===== config.mk =====
export PLATFORM = ihp-sg13g2
export DESIGN_NAME = pipe_hazard_ctrl
export DESIGN_NICKNAME = d
export VERILOG_FILES = /design/src/rtl/pipe_ctrl_pkg.sv /design/src/rtl/pipe_hazard_detect.sv /design/src/rtl/pipe_hazard_ctrl.sv
export SDC_FILE = /design/constraint.sdc
export NUM_CORES = 1
export LEC_CHECK = 0
export ABC_AREA = 1
export BUFFER_PORTS_ARGS = -buffer_cell sg13g2_buf_2
export CORE_AREA = 18 18 81 84
export DETAILED_ROUTE_END_ITERATION = 16
export DIE_AREA = 0 0 99 102
export HOLD_SLACK_MARGIN = 0.03
export PLACE_DENSITY = 0.41
export SETUP_SLACK_MARGIN = 0.02
export SLEW_MARGIN = 20
export SYNTH_ARGS = -nofsm -noshare
export SYNTH_HDL_FRONTEND = slang
export SYNTH_SLANG_ARGS = --single-unit

===== constraint.sdc =====
create_clock -name clock -period 0.85 [get_ports clock]
set_input_delay 0.085 -clock clock [delete_from_list [all_inputs] [get_ports clock]]
set_output_delay 0.085 -clock clock [all_outputs]
set_load 0.05 [all_outputs]

===== src/rtl/pipe_ctrl_pkg.sv =====
// Shared types and constants for the pipeline sequencing controller.
// Optional perf counters in pipe_hazard_ctrl are enabled by PIPE_CTRL_PERF_EN.
package pipe_ctrl_pkg;

  localparam int unsigned STATE_W         = 2;
  localparam int unsigned FCNT_W          = 2;
  localparam int unsigned FLUSH_DEPTH_MIN = 1;
  localparam int unsigned FLUSH_DEPTH_MAX = 3;

  typedef enum logic [STATE_W-1:0] {
    RUN   = 2'd0,
    FLUSH = 2'd1,
    HALT  = 2'd2
  } pipe_state_e;

endpackage


===== src/rtl/pipe_hazard_detect.sv =====
// Combinational load-use detector: an ID source matches the destination of a load in EX.
module pipe_hazard_detect #(
  parameter int unsigned REG_AW = 3
) (
  input  logic [REG_AW-1:0] id_rs,
  input  logic [REG_AW-1:0] id_rt,
  input  logic              id_rs_valid,
  input  logic              id_rt_valid,
  input  logic              ex_load,
  input  logic [REG_AW-1:0] ex_rd,
  output logic              load_use
);

  assign load_use = ex_load & ((id_rs_valid & (id_rs == ex_rd)) |
                               (id_rt_valid & (id_rt == ex_rd)));

endmodule


===== src/rtl/pipe_hazard_ctrl.sv =====
// Pipeline sequencing controller: stalls, squashes, memory freezes and HLT draining.
// Define PIPE_CTRL_PERF_EN to add the stall_cnt / flush_cnt performance counters.
module pipe_hazard_ctrl
  import pipe_ctrl_pkg::*;
#(
  parameter int unsigned REG_AW      = 3,
  parameter int unsigned FLUSH_DEPTH = 2
`ifdef PIPE_CTRL_PERF_EN
  ,
  parameter int unsigned PERF_W      = 16
`endif
) (
  input  logic               clock,
  input  logic               reset,
  input  logic [REG_AW-1:0]  id_rs,
  input  logic [REG_AW-1:0]  id_rt,
  input  logic               id_rs_valid,
  input  logic               id_rt_valid,
  input  logic               ex_load,
  input  logic [REG_AW-1:0]  ex_rd,
  input  logic               ex_branch_taken,
  input  logic               mem_req,
  input  logic               mem_ack,
  input  logic               halt_in,
  input  logic               resume,
  output logic               pc_we,
  output logic               ifid_we,
  output logic               idex_we,
  output logic               exmem_we,
  output logic               ifid_flush,
  output logic               idex_bubble,
  output logic               halted,
  output logic [STATE_W-1:0] state
`ifdef PIPE_CTRL_PERF_EN
  ,
  output logic [PERF_W-1:0]  stall_cnt,
  output logic [PERF_W-1:0]  flush_cnt
`endif
);

  localparam logic [FCNT_W-1:0] FCNT_RELOAD = FCNT_W'(FLUSH_DEPTH - 1);
  localparam bit                MULTI_FLUSH = (FLUSH_DEPTH > FLUSH_DEPTH_MIN);

  pipe_state_e       state_q, state_d;
  logic [FCNT_W-1:0] fcnt_q, fcnt_d;
  logic              freeze, load_use;
  logic pc_we_c, ifid_we_c, idex_we_c, exmem_we_c, ifid_flush_c, idex_bubble_c, halted_c;

  assign freeze = mem_req & ~mem_ack;

  pipe_hazard_detect #(.REG_AW(REG_AW)) u_detect (
    .id_rs       (id_rs),
    .id_rt       (id_rt),
    .id_rs_valid (id_rs_valid),
    .id_rt_valid (id_rt_valid),
    .ex_load     (ex_load),
    .ex_rd       (ex_rd),
    .load_use    (load_use)
  );

  // State register and flush down-counter
  always_ff @(posedge clock or negedge reset) begin
    if (!reset) begin
      state_q <= RUN;
      fcnt_q  <= '0;
    end else begin
      state_q <= state_d;
      fcnt_q  <= fcnt_d;
    end
  end

  // Next state and Mealy controls; a taken branch from HALT behaves like one from RUN
  always_comb begin
    state_d       = state_q;
    fcnt_d        = fcnt_q;
    pc_we_c       = 1'b1;
    ifid_we_c     = 1'b1;
    idex_we_c     = 1'b1;
    exmem_we_c    = 1'b1;
    ifid_flush_c  = 1'b0;
    idex_bubble_c = 1'b0;
    halted_c      = 1'b0;
    if (freeze) begin
      pc_we_c    = 1'b0;
      ifid_we_c  = 1'b0;
      idex_we_c  = 1'b0;
      exmem_we_c = 1'b0;
      halted_c   = (state_q == HALT);
    end else begin
      case (state_q)
        RUN, HALT: begin
          if (ex_branch_taken) begin
            ifid_flush_c  = 1'b1;
            idex_bubble_c = 1'b1;
            if (MULTI_FLUSH) begin
              state_d = FLUSH;
              fcnt_d  = FCNT_RELOAD;
            end else begin
              state_d = RUN;
            end
          end else if (state_q == HALT) begin
            pc_we_c       = 1'b0;
            ifid_we_c     = 1'b0;
            idex_bubble_c = 1'b1;
            halted_c      = 1'b1;
            if (resume) state_d = RUN;
          end else if (load_use) begin
            pc_we_c       = 1'b0;
            ifid_we_c     = 1'b0;
            idex_bubble_c = 1'b1;
          end else if (halt_in) begin
            pc_we_c       = 1'b0;
            ifid_we_c     = 1'b0;
            idex_bubble_c = 1'b1;
            state_d       = HALT;
          end
        end
        FLUSH: begin
          ifid_flush_c  = 1'b1;
          idex_bubble_c = 1'b1;
          if (ex_branch_taken) begin
            fcnt_d = FCNT_RELOAD;
          end else begin
            fcnt_d = fcnt_q - FCNT_W'(1);
            if (fcnt_q == FCNT_W'(1)) state_d = RUN;
          end
        end
        default: begin
          state_d = RUN;
          fcnt_d  = '0;
        end
      endcase
    end
  end

  // Everything reads 0 while reset is held
  assign pc_we       = reset & pc_we_c;
  assign ifid_we     = reset & ifid_we_c;
  assign idex_we     = reset & idex_we_c;
  assign exmem_we    = reset & exmem_we_c;
  assign ifid_flush  = reset & ifid_flush_c;
  assign idex_bubble = reset & idex_bubble_c;
  assign halted      = reset & halted_c;
  assign state       = state_q;

`ifdef PIPE_CTRL_PERF_EN
  logic stall_inc, flush_inc;

  assign stall_inc = freeze | ((state_q == RUN) & ~ex_branch_taken & load_use);
  assign flush_inc = ~freeze & ((state_q == FLUSH) | ex_branch_taken);

  // Saturating performance counters
  always_ff @(posedge clock or negedge reset) begin
    if (!reset) begin
      stall_cnt <= '0;
      flush_cnt <= '0;
    end else begin
      if (stall_inc && (stall_cnt != '1)) stall_cnt <= stall_cnt + PERF_W'(1);
      if (flush_inc && (flush_cnt != '1)) flush_cnt <= flush_cnt + PERF_W'(1);
    end
  end
`endif

endmodule


## After elaboration in Yosys (flattened, before gate mapping)

Index checks and enable logic that the tools add are counted.

- Output and inout port bits: 9
- Register bits after elaboration: 4
- Logic and storage cells: 61
- Input bits: 19

- Equality and inequality tests: 11
- Mux-type cells: 31
- Bitwise operators: 12
- Reductions and logical operators: 4
- $add $sub $neg: 1

Operator list:

| cell | number |
|---|---|
| $mux W1 | 18 |
| $mux W2 | 9 |
| $ne A4 B4 Y1 const B | 3 |
| $and A1 B1 Y1 | 9 |
| $pmux W2 S2 | 2 |
| $eq A3 B3 Y1 | 2 |
| $ne A2 B2 Y1 const B | 3 |
| $reduce_and A6 Y1 | 1 |
| $eq A2 B1 Y1 const B | 2 |
| $pmux W1 S2 | 2 |
| $eq A2 B2 Y1 const B | 1 |
| $logic_not A2 Y1 | 1 |
| $not A1 Y1 | 2 |
| $reduce_and A2 Y1 | 1 |
| $reduce_or A2 Y1 | 1 |
| $sub A2 B1 Y2 const B | 1 |
| $or A1 B1 Y1 | 1 |

## Longest topological paths before layout

Gate-level depths: netlist of run 1.

- Depth in word-level cells: 10
- Gate-level depth with buffers: 10
- Mapped depth without buffers: 10

## By module

From an unflattened synthesis of run 1, not the netlist that was laid out.

- Cells, all modules: 69
- Area total of the unflattened synthesis: 780.2 um2

Modules (own cells, without submodules):

| module | times used | area each (um2) | cells each | sequential area each (um2) |
|---|---|---|---|---|
| pipe_hazard_ctrl | 1 | 633.2 | 55 | 196.0 |
| pipe_hazard_detect | 1 | 147.0 | 14 | 0.0 |

## Worst setup path after synthesis of run 1

OpenSTA, ideal clock, no wires.

- Kind: input to output
- Start point: in mem_req
- End point: out pc_we
- Path buffers: 1
- Slack: -0.554 ns
- Cell stages on the path: 5
- Data required time: 0.765 ns
- Arrival: 1.319 ns
- Path through: nor2b_1 -> nor2_1 -> inv_1 -> a21oi_1 -> buf_1

- Longest elaborated chain between the ends: 3

Ends and longest elaborated chain:

| item | line | RTL |
|---|---|---|
| from (decl) | pipe_hazard_ctrl.sv:22 | `input logic mem_req,` |
| $and A1 B1 Y1 | pipe_hazard_ctrl.sv:49 | `assign freeze = mem_req & ~mem_ack;` |
| $mux W1 | -- |  |
| $and A1 B1 Y1 | -- |  |
| to (decl) | pipe_hazard_ctrl.sv:26 | `output logic pc_we,` |

Every way passes these cells.

## Final worst setup path of run 1

- Start point: reg state_q[0], in the netlist state[0]
- End point: out pc_we

- Longest elaborated chain between the ends: 6
- Elaborated cells between the ends (all ways): 8
- Classes of those cells: 1 x eq/ne; 4 x mux; 1 x bitwise; 2 x reduce/logical

Ends and longest elaborated chain:

| item | line | RTL |
|---|---|---|
| from (decl) | pipe_hazard_ctrl.sv:44 | `pipe_state_e state_q, state_d;` |
| from (signal assigned) | pipe_hazard_ctrl.sv:67 | `state_q <= state_d;` |
| $eq A2 B2 Y1 | pipe_hazard_ctrl.sv:90, pipe_hazard_ctrl.sv:101 |  |
| $mux W1 | pipe_hazard_ctrl.sv:101 | `end else if (state_q == HALT) begin` |
| $mux W1 | pipe_hazard_ctrl.sv:92 | `if (ex_branch_taken) begin` |
| $mux W1 * | pipe_hazard_ctrl.sv:90 | `case (state_q)` |
| $mux W1 * | pipe_hazard_ctrl.sv:83 | `if (freeze) begin` |
| $and A1 B1 Y1 * | pipe_hazard_ctrl.sv:137 | `assign pc_we = reset & pc_we_c;` |

Every way passes the cells marked *; elsewhere a longest branch is shown, timed or not.

==> results.md, run 1 <==
* Antenna Violating Nets Remaining at 0
* CTS root buffer: buf_2
* Initial antenna violation count at 0
* CTS tree: done
* Worst r2r dst: state[0]$_DFFE_PN0P_
* Metal3 wire length at 676 microns
* R2R cell count at 7
* Synth Instances at 66
* Area contributors post-synth: dfrbpq_1 27%, nand2_1 12%, xor2_1 12%, inv_1 8.2%, nor2_1 6.9%
* Cell family with most CP delay: buffers and inverters
* Fin area at around 0.0012 sq mm
* Die W at around 100 microns
* Die area at 0.0101 sq mm
* Util after Layout at a little under a third
* Vias per cell at 4.49
* Area of placed instances at about 0.0011 sq mm
* Die Span Y at 102 microns
* Worst R2R Setup Slack at -50 ps
* Drt total wl at 2.03 mm
* Setup crit start kind: flip-flop
* Top cell type's share of synthesized area at 26.8%
* DRT Metal2 WL at approximately 1.3 mm
* Stages on worst setup path at 6
* CP max FO at 4
* Initial Util at a little under a fifth
* Min Hold Slack at 202 ps
* Tap cell count at 0
* Fin worst setup slack at -63.0 ps
* Dpl hpwl at 1.73 mm
* Largest net degree at the start of global routing at 6
* First-pass GRT wire length at 3.15 mm
* Top sig layer: Metal4
* Cell Chain, Critical Path: inv_4 -> buf_8 -> nand2_2 -> nand3_1 -> a21oi_2 -> buf_8
* RSZ-0062 raised after global routing: yes
* Syn Area/Cell at 11.1 sq um
* Share of cells above drive strength 1 at 42.0%
* Post-synth top area cell: dfrbpq_1
* IO buf count at 27
* Failing checks: setup timing
* Sequential cell area fraction in the yosys report at 26.8%
* # Max-Cap Violations at 0
* Status: complete, but fails checks
* Place WS at -68.0 ps
* CP dominant cell by count: buf_8
* YS warnings at 1
* Total core area at 0.00401 sq mm
* Initial drt markers at 14
* Max-fanout violation count at 0
* Hold Vio Cnt, Final at 0
* Pwr Density at ~1100 mW/mm^2
* Routability cong. at 0.470
* CP max stage cell: dfrbpq_2
* Critical hold path startpoint: ex_branch_taken
* Reg-to-reg critical path startpoint: state[0]$_DFFE_PN0P_
* Clk sinks at 4
* Worst-margin pin slew at between 100 and 150 ps
* Final setup fails at 7
* Iteration count of the initial detailed-routing pass at 4
* Htree depth at 1
* Worst Setup End Kind: output pin
* WL per Instance at between 15 and 20 microns
* Unique masters post-synth at 16
* Leakage at 179 nW
* Bufs and invs on worst path at 3
* Min-delay worst type: primary input to flip-flop
* Synth Register Bits at 4
* Post-synthesis cell area at 731 sq um
* Metal4 routed WL at 15 microns
* Fin Clk Skew at 3.20 ps
* Worst skew pair latency at 140 ps
* Worst vdd ir at 6.82 mV
* Vias in the first global route at 539
* Syn-to-layout area delta at 70.7%
* Inserted Clock Buffers at 3
* Worst-path clk slew at roughly 30 ps
* Final Cycle Share at 107%
* Hold Buf Count CTS at 0
* Fillers at 286
* Post-route DRC at 0
* Total negative slack at -286 ps
* Crit. Startpoint: state[0]$_DFFE_PN0P_
* Pins Over Slew Limit at 0
* I/O Pins at 28
* Rel. slew slack at 94.5%
* Syn_nets at 85
* Via count at between 500 and 600
* Total GRT Usage at 2.88%
* Max incr delay on CP at 210 ps
* Overflow after GRT at 0
* N_diodes at 0
* Final net count at 132
* CTS max path bufs at 2
* CP Class: flip-flop to output pin
* Row cnt at 17
* WP data arrival at 830 ps
* Critical Path RT at approximately 760 ps
* CP Capture Point: pc_we
* Final Critical Period at 913 ps
* Fmax at 1100 MHz
-- layout make-up --
class	count	area, sq um	share of cell area [%]
multi-input combinational	47	466	37.4
timing repair buffer	44	466	37.4
sequential	4	200	16.0
clock buffer	4	34.5	2.76
inverter	13	81.6	6.54
-- layer usage --
layer	vias to the layer above	global-route usage [%]
Metal5	-	0
Metal4	0	0
Metal3	4	4.09
Metal2	200	7.80
Metal1	299	-
-- cell usage after synthesis --
library cell and instances:
inv_4 2, inv_1 11, a221oi_1 1, a21oi_1 3, nor2_1 7, nor2b_1 3
dfrbpq_1 4, nand2_1 12, a22oi_1 1, nand3_1 5, nor3_1 2, nor2_2 1
o21ai_1 3, nand2_2 3, buf_1 2, xor2_1 6
-- where the power goes --
part           switching (mW)  total (mW)  internal [mW]
combinational           0.420       0.777          0.357
clock                  0.0490       0.131         0.0820
sequential             0.0487       0.421          0.372
total                   0.518        1.33          0.811
-- timing repair --
action | CTS | global route
endpoints found under the hold margin | 0 | 0
resized for setup | 12 | 3
setup endpoints to repair | 7 | 8
pin swaps | 2 | 7
setup buffers | 4 | 2
-- how the worst min path moves through the flow --
| stage | cells after the start | endpoint | slack (ps) |
|---|---|---|---|
| floorplan | 0 | fcnt_q[0]$_DFFE_PN0P_ | 180 |
| global placement | 2 | fcnt_q[1]$_DFFE_PN0P_ | 300 |
| detailed placement | 2 | fcnt_q[1]$_DFFE_PN0P_ | 300 |
| CTS | 4 | state[1]$_DFFE_PN0P_ | 200 |
| global route | 4 | state[1]$_DFFE_PN0P_ | 200 |
| finish | 4 | state[1]$_DFFE_PN0P_ | 200 |
-- flip-flops by register name, indices dropped and copies added, names as in the netlist --
register and cells:
fcnt_q 2, state 2
-- layout by cell type, fill, tap and decap left out --
cell type,n
buf_2,26
a22oi_1,1
inv_1,11
nor2_1,6
xor2_1,6
nand2_1,9
nor2b_1,3
buf_1,15
a221oi_1,1
inv_4,2
o21ai_1,3
dfrbpq_1,2
buf_4,1
a21oi_1,2
nor2_2,2
a21oi_2,1
nand3_1,5
nand2_2,6
nor3_2,1
nor3_1,1
buf_8,6
dfrbpq_2,2
-- logic make-up after synthesis --
group,Yosys count,synth area share [%]
simple gates,33,37.2
xor+xnor,6,11.9
buf+inv,15,13.2
compound gates,8,10.9
flops,4,26.8
-- worst min-delay path: stages --
cell and delay, ps:
buf_2 70, nor3_1 50, nand3_1 50, nand2_1 40
-- stage by stage --
step,power (mW),cells
detailed placement,1.04,103
finish,1.33,112
global placement,1.04,103
global route,1.43,112
floorplan,0.829,66
CTS,1.30,111
Power figures use the tool's default switching activity.
==> inputs of run 2 (changes only) <==
- ABC_AREA: 1 -> unset
- PLACE_DENSITY: 0.41 -> unset
- clock period: 0.85 -> 1.1 ns (I/O delays scaled with it)
==> results.md, run 2 <==
* Status: complete, no violations
* Pint at 0.464 mW
* Share of cells above drive strength 1 at 43.5%
* Pwr Density at 750 mW/mm^2
* Min-delay worst type: primary input to async pin
* WL per Instance at 23.9 microns
* Largest net degree at the start of global routing at 9
* Max incr delay on CP at 220 ps
* Switching portion of total power at between 30% and 40%
* Initial Util at 17.4%
* Area contributors post-synth: dfrbpq_1 28%, xnor2_1 12%, a21oi_1 9.1%, o21ai_1 5.2%, nand4_1 4.7%
* Syn Area/Cell at 12.7 sq um
* Vias per cell at 5.21
* Util after Layout at about a quarter
* Iteration count of the initial detailed-routing pass at 4
* Area of placed instances at around 950 sq um
* Cell Chain, Critical Path: or2_2 -> o21ai_1 -> o21ai_1 -> buf_4
* CTS tree: done
* Setup crit start kind: flip-flop
* Comb pwr share at a little over two fifths
* Initial antenna violation count at 0
* YS warnings at 1
* Worst Setup End Kind: output pin
* Final net count at about 110
* Post-route DRC at 0
* Via count at around 440
* Worst-margin pin slew at 140 ps
* Overflow after GRT at 0
* Synth Instances at between 50 and 60
* # Max-Cap Violations at 0
* Worst-path clk slew at 30 ps
* Fin Clk Skew at 0.406 ps
* Commonest cells after routing, fill and taps aside: 28 x buf_2, 7 x a21oi_1, 6 x xnor2_1
* Worst skew pair latency at roughly 140 ps
* CP dominant cell by count: o21ai_1
* Vias in the first global route at 503
* Syn_nets at 74
* Post-synthesis cell area at 699 sq um
* Tap cell count at 0
* Simple-gate area share of the yosys netlist at 35.3%
* CTS root buffer: buf_2
* RSZ-0062 raised after global routing: no
* Bufs and invs on worst path at 1
* CP max stage cell: dfrbpq_2
* Total GRT Usage at ~3.0%
* Post-synth top area cell: dfrbpq_1
* Die W at 99 microns
* Most frequent cell after synthesis: a21oi_1
* Commonest non-fill, non-tap cell in the layout: buf_2
* Final Cycle Share at 88.6%
* Initial drt markers at 34
* Fmax at 1030 MHz
* Cell family with most CP delay: flip-flops
* Top cell type's share of synthesized area at about 28%
* Max-fanout violation count at 0
* Dpl hpwl at 1.75 mm
* First-pass GRT wire length at 3.19 mm
* Final Critical Period at 974 ps
* Largest family of logic cells by synthesized area: simple AND/OR/NAND/NOR gates
* Metal4 routed WL at 22 microns
* Hold Vio Cnt, Final at 0
* Unique masters post-synth at 22
* Clk sinks at 4
* N_diodes at 0
* Post-synthesis mux area share at 2.60%
* Top sig layer: Metal4
* Final setup fails at 0
* WP data arrival at 860 ps
* Worst vdd ir at around 1.6 mV
* Clock network power share at 14.0%
* Min Hold Slack at ~180 ps
* Syn-to-layout area delta at 42.3%
* Post-synthesis xor/xnor area fraction at 12.5%
* Synth Register Bits at 4
* CP max FO at 8
* Tot Pwr at 0.746 mW
* Rel. slew slack at 94.4%
* Top FF cell, synth: dfrbpq_1
* Area fraction in compound gates after synthesis at 15.8%
* Metal3 wire length at 1.07 mm
* Routability cong. at 0.554
* CP Class: flip-flop to output pin
* CTS max path bufs at 2
* Die area at 0.0101 sq mm
* Drt total wl at 2.03 mm
* DRT Metal2 WL at 945 microns
* Row cnt at 17
* Die Span Y at 102 microns
* Htree depth at 1
* I/O Pins at 28
* Inserted Clock Buffers at 3
* Sequential fraction of design power at 43.0%
* Antenna Violating Nets Remaining at 0
* Critical Path RT at 990 ps
* Pins Over Slew Limit at 0
* Total core area at 0.00401 sq mm
* IO buf count at 27
* Fin area at 994 sq um
* Synth top cells by count: 7 x a21oi_1, 6 x xnor2_1, 4 x dfrbpq_1, 4 x nand2_1, 4 x o21ai_1
* Leakage at 191 nW
* Sequential cell area fraction in the yosys report at ~28%
* Switching component of the power at 0.281 mW
run 2: changes by cell type in the layout (fill, tap and decap cells not counted), moves of 3 or more:
cell,change
nand2_1,-6
nand2_2,-5
buf_8,-6
xor2_1,-6
a21oi_1,+5
inv_1,-8
xnor2_1,+6
buf_1,-12
nand3_1,-4
nand4_1,+3
nor2_1,-4
run 2: what timing repair did:
action | 4_1_cts | 5_1_grt
setup endpoints to repair | 0 | 2
setup buffers | 0 | 0
resized for setup | 0 | 4
endpoints found under the hold margin | 0 | 0
hold buffers | 0 | 0
run 2: area by class of cell:
class                      instances  area [sq um]
timing repair buffer              29           270
inverter                           3          16.3
multi-input combinational         45           474
sequential                         4           200
clock buffer                       4          34.5
fill                             293          3020
run 2: logic make-up after synthesis:
kind of cell / after synthesis
simple gates: 26
flops: 4
compound gates: 12
mux: 1
buf+inv: 6
xor+xnor: 6
run 2: power groups by stage:
stage	Combinational [mW]	Clock, mW	Sequential [mW]
floorplan	0.205	0	0.340
global placement	0.307	0	0.316
detailed placement	0.316	0	0.316
CTS	0.315	0.107	0.316
global route	0.351	0.116	0.328
finish	0.320	0.105	0.321
run 2: through the flow:
step	instances	TNS (ps)	setup WS [ps]
6_report	85	0	126
5_1_grt	85	0	31.3
4_1_cts	85	0	46.6
3_5_place_dp	81	0	166
3_3_place_gp	81	0	197
2_1_floorplan	55	-216	-216
run 2: metal layers:
| metal | vias up | global-route usage [%] |
|---|---|---|
| Metal1 | 249 | - |
| Metal2 | 187 | 6.96 |
| Metal3 | 7 | 5.35 |
| Metal4 | 0 | 0 |
| Metal5 | - | 0 |
run 2: path summary, 6_finish.rpt:
| path | start | end | slack (ps) | cells after the start |
|---|---|---|---|---|
| min in group clock | ex_load | state[1]$_DFFE_PN0P_ | 230 | 3 |
| hold reg to reg | fcnt_q[0]$_DFFE_PN0P_ | fcnt_q[0]$_DFFE_PN0P_ | 350 | 2 |
| setup / recovery | state[0]$_DFFE_PN0P_ | ifid_we | 130 | 4 |
| hold / removal | reset | fcnt_q[0]$_DFFE_PN0P_ | 180 | 1 |
| setup reg to reg | state[0]$_DFFE_PN0P_ | state[1]$_DFFE_PN0P_ | 320 | 4 |
| max in group asynchronous | reset | state[1]$_DFFE_PN0P_ | 900 | 1 |
==> inputs of run 3 (changes only) <==
- clock period: 1.1 -> 0.9 ns (I/O delays scaled with it)
==> results.md, run 3 (synthesis results as in run 2) <==
* Status: complete, no violations
* IO buf count at 27
* Initial antenna violation count at 0
* Inserted Clock Buffers at 3
* CP max FO at 6
* I/O Pins at 28
* Final Cycle Share at slightly below 100%
* Final net count at 112
* Die W at 99 microns
* Fin area at 0.00109 sq mm
* Tap cell count at 0
* Initial Util at between 10% and 20%
* Bufs and invs on worst path at 1
* Area of placed instances at 969 sq um
* Sequential cell area at 200 sq um
* Commonest cells after routing, fill and taps aside: 27 x buf_2, 8 x buf_1, 7 x a21oi_1
* Rel. slew slack at 94.6%
* Initial drt markers at 23
* CTS max path bufs at 2
* Worst-path clk slew at 30 ps
* Vias in the first global route at 510
* Pwr Density at 879 mW/mm^2
* Commonest non-fill, non-tap cell in the layout: buf_2
* Final setup fails at 0
* Fillers at 296
* Via count at 464
* Post-route DRC at 0
* Die Span Y at 102 microns
* Total negative slack at 0 ps
* Clk sinks at 4
* Total GRT Usage at 3.05%
* Multi-input gate area at 479 sq um
* Row cnt at 17
* Cell Chain, Critical Path: nor2_1 -> nand4_1 -> and4_1 -> buf_8
* Dpl hpwl at ~1.8 mm
* Share of cells above drive strength 1 at 42.4%
* Iteration count of the initial detailed-routing pass at 4
* Placed Cells at 84
* Worst skew pair latency at 140 ps
* Max-fanout violation count at 0
* Fmax at 1140 MHz
* Setup crit start kind: flip-flop
* Htree depth at 1
* CP Class: flip-flop to output pin
* Antenna Violating Nets Remaining at 0
* Pins Over Slew Limit at 0
* Drt total wl at around 2.1 mm
* Vias per cell at approximately 5.0
* Fin Clk Skew at approximately 0.14 ps
* Worst vdd ir at 2.58 mV
* Worst Setup End Kind: output pin
* Routability cong. at 0.568
* Die area at 0.0101 sq mm
* WL per Instance at approximately 23 microns
* Total core area at 0.00401 sq mm
* Hold Vio Cnt, Final at 0
* CTS root buffer: buf_2
* First-pass GRT wire length at 3.27 mm
* Min-delay worst type: primary input to flip-flop
* Leakage at between 150 and 200 nW
* Max incr delay on CP at 200 ps
* WP data arrival at 790 ps
* Largest net degree at the start of global routing at 7
* Overflow after GRT at 0
* CP max stage cell: dfrbpq_2
* # Max-Cap Violations at 0
* Tot Pwr at about 0.96 mW
* Critical Path RT at between 800 and 900 ps
* Final Critical Period at 878 ps
* Worst-margin pin slew at roughly 130 ps
* Cell family with most CP delay: simple AND/OR/NAND/NOR gates
* Fin cells at 92
* Syn-to-layout area delta at 55.8%
* N_diodes at 0
* RSZ-0062 raised after global routing: yes
* CTS tree: done
## run 3: power breakdown
group | total, mW | internal, mW | switching (mW)
sequential | 0.375 | 0.331 | 0.0433
combinational | 0.456 | 0.199 | 0.258
clock | 0.126 | 0.0775 | 0.0483
total | 0.957 | 0.608 | 0.349
## run 3: repair_timing
item                                    in CTS  in global routing
setup buffers                                2                  2
endpoints found under the setup margin       3                  6
hold buffers                                 0                  0
gates resized for setup                      3                  6
pin swaps                                    5                  7
## run 3: final cells by class
class | instances | area share [%]
inverters | 3 | 1.50
multi-input cells | 45 | 44.0
repair buffers | 36 | 33.0
flip-flops and latches | 4 | 18.3
clock buffers | 4 | 3.17
## run 3: routing by layer
layer   track usage (%)  up-vias  routed length, microns
Metal4                0        0                       9
Metal2             7.33      197                    1090
Metal1                -      265                       -
Metal3             5.05        2                    1030
Metal5                0        -                       0
## run 3: through the flow
| stage | setup slack [ps] | utilization (%) | hold WS [ps] |
|---|---|---|---|
| 5_1_grt | -56.6 | 27.1 | 136 |
| 6_report | 22.5 | 27.1 | 144 |
| 3_5_place_dp | 6.93 | 24.2 | 293 |
| 4_1_cts | 4.97 | 25.8 | 149 |
| 3_3_place_gp | 32.6 | 24.2 | 289 |
| 2_1_floorplan | -382 | - | 187 |
## run 3: worst register-to-register path, delay by kind of cell (launching register included)
family,cells,stage delay (ps)
AND/OR/NAND/NOR,1,120
AO/OA/AOI/OAI,3,260
buffers and inverters,1,90
flip-flops,1,200
## run 3: final timing paths
path                                       start                    end  slack [ps]  depth (start not counted)
max                         state[0]$_DFFE_PN0P_            idex_bubble          20                          4
min                                      mem_req   state[0]$_DFFE_PN0P_         140                          3
max reg2reg                 state[0]$_DFFE_PN0P_   state[1]$_DFFE_PN0P_         100                          5
min reg2reg                fcnt_q[0]$_DFFE_PN0P_  fcnt_q[0]$_DFFE_PN0P_         320                          2
max in group asynchronous                  reset   state[1]$_DFFE_PN0P_         600                          2
min in group asynchronous                  reset   state[0]$_DFFE_PN0P_         280                          2
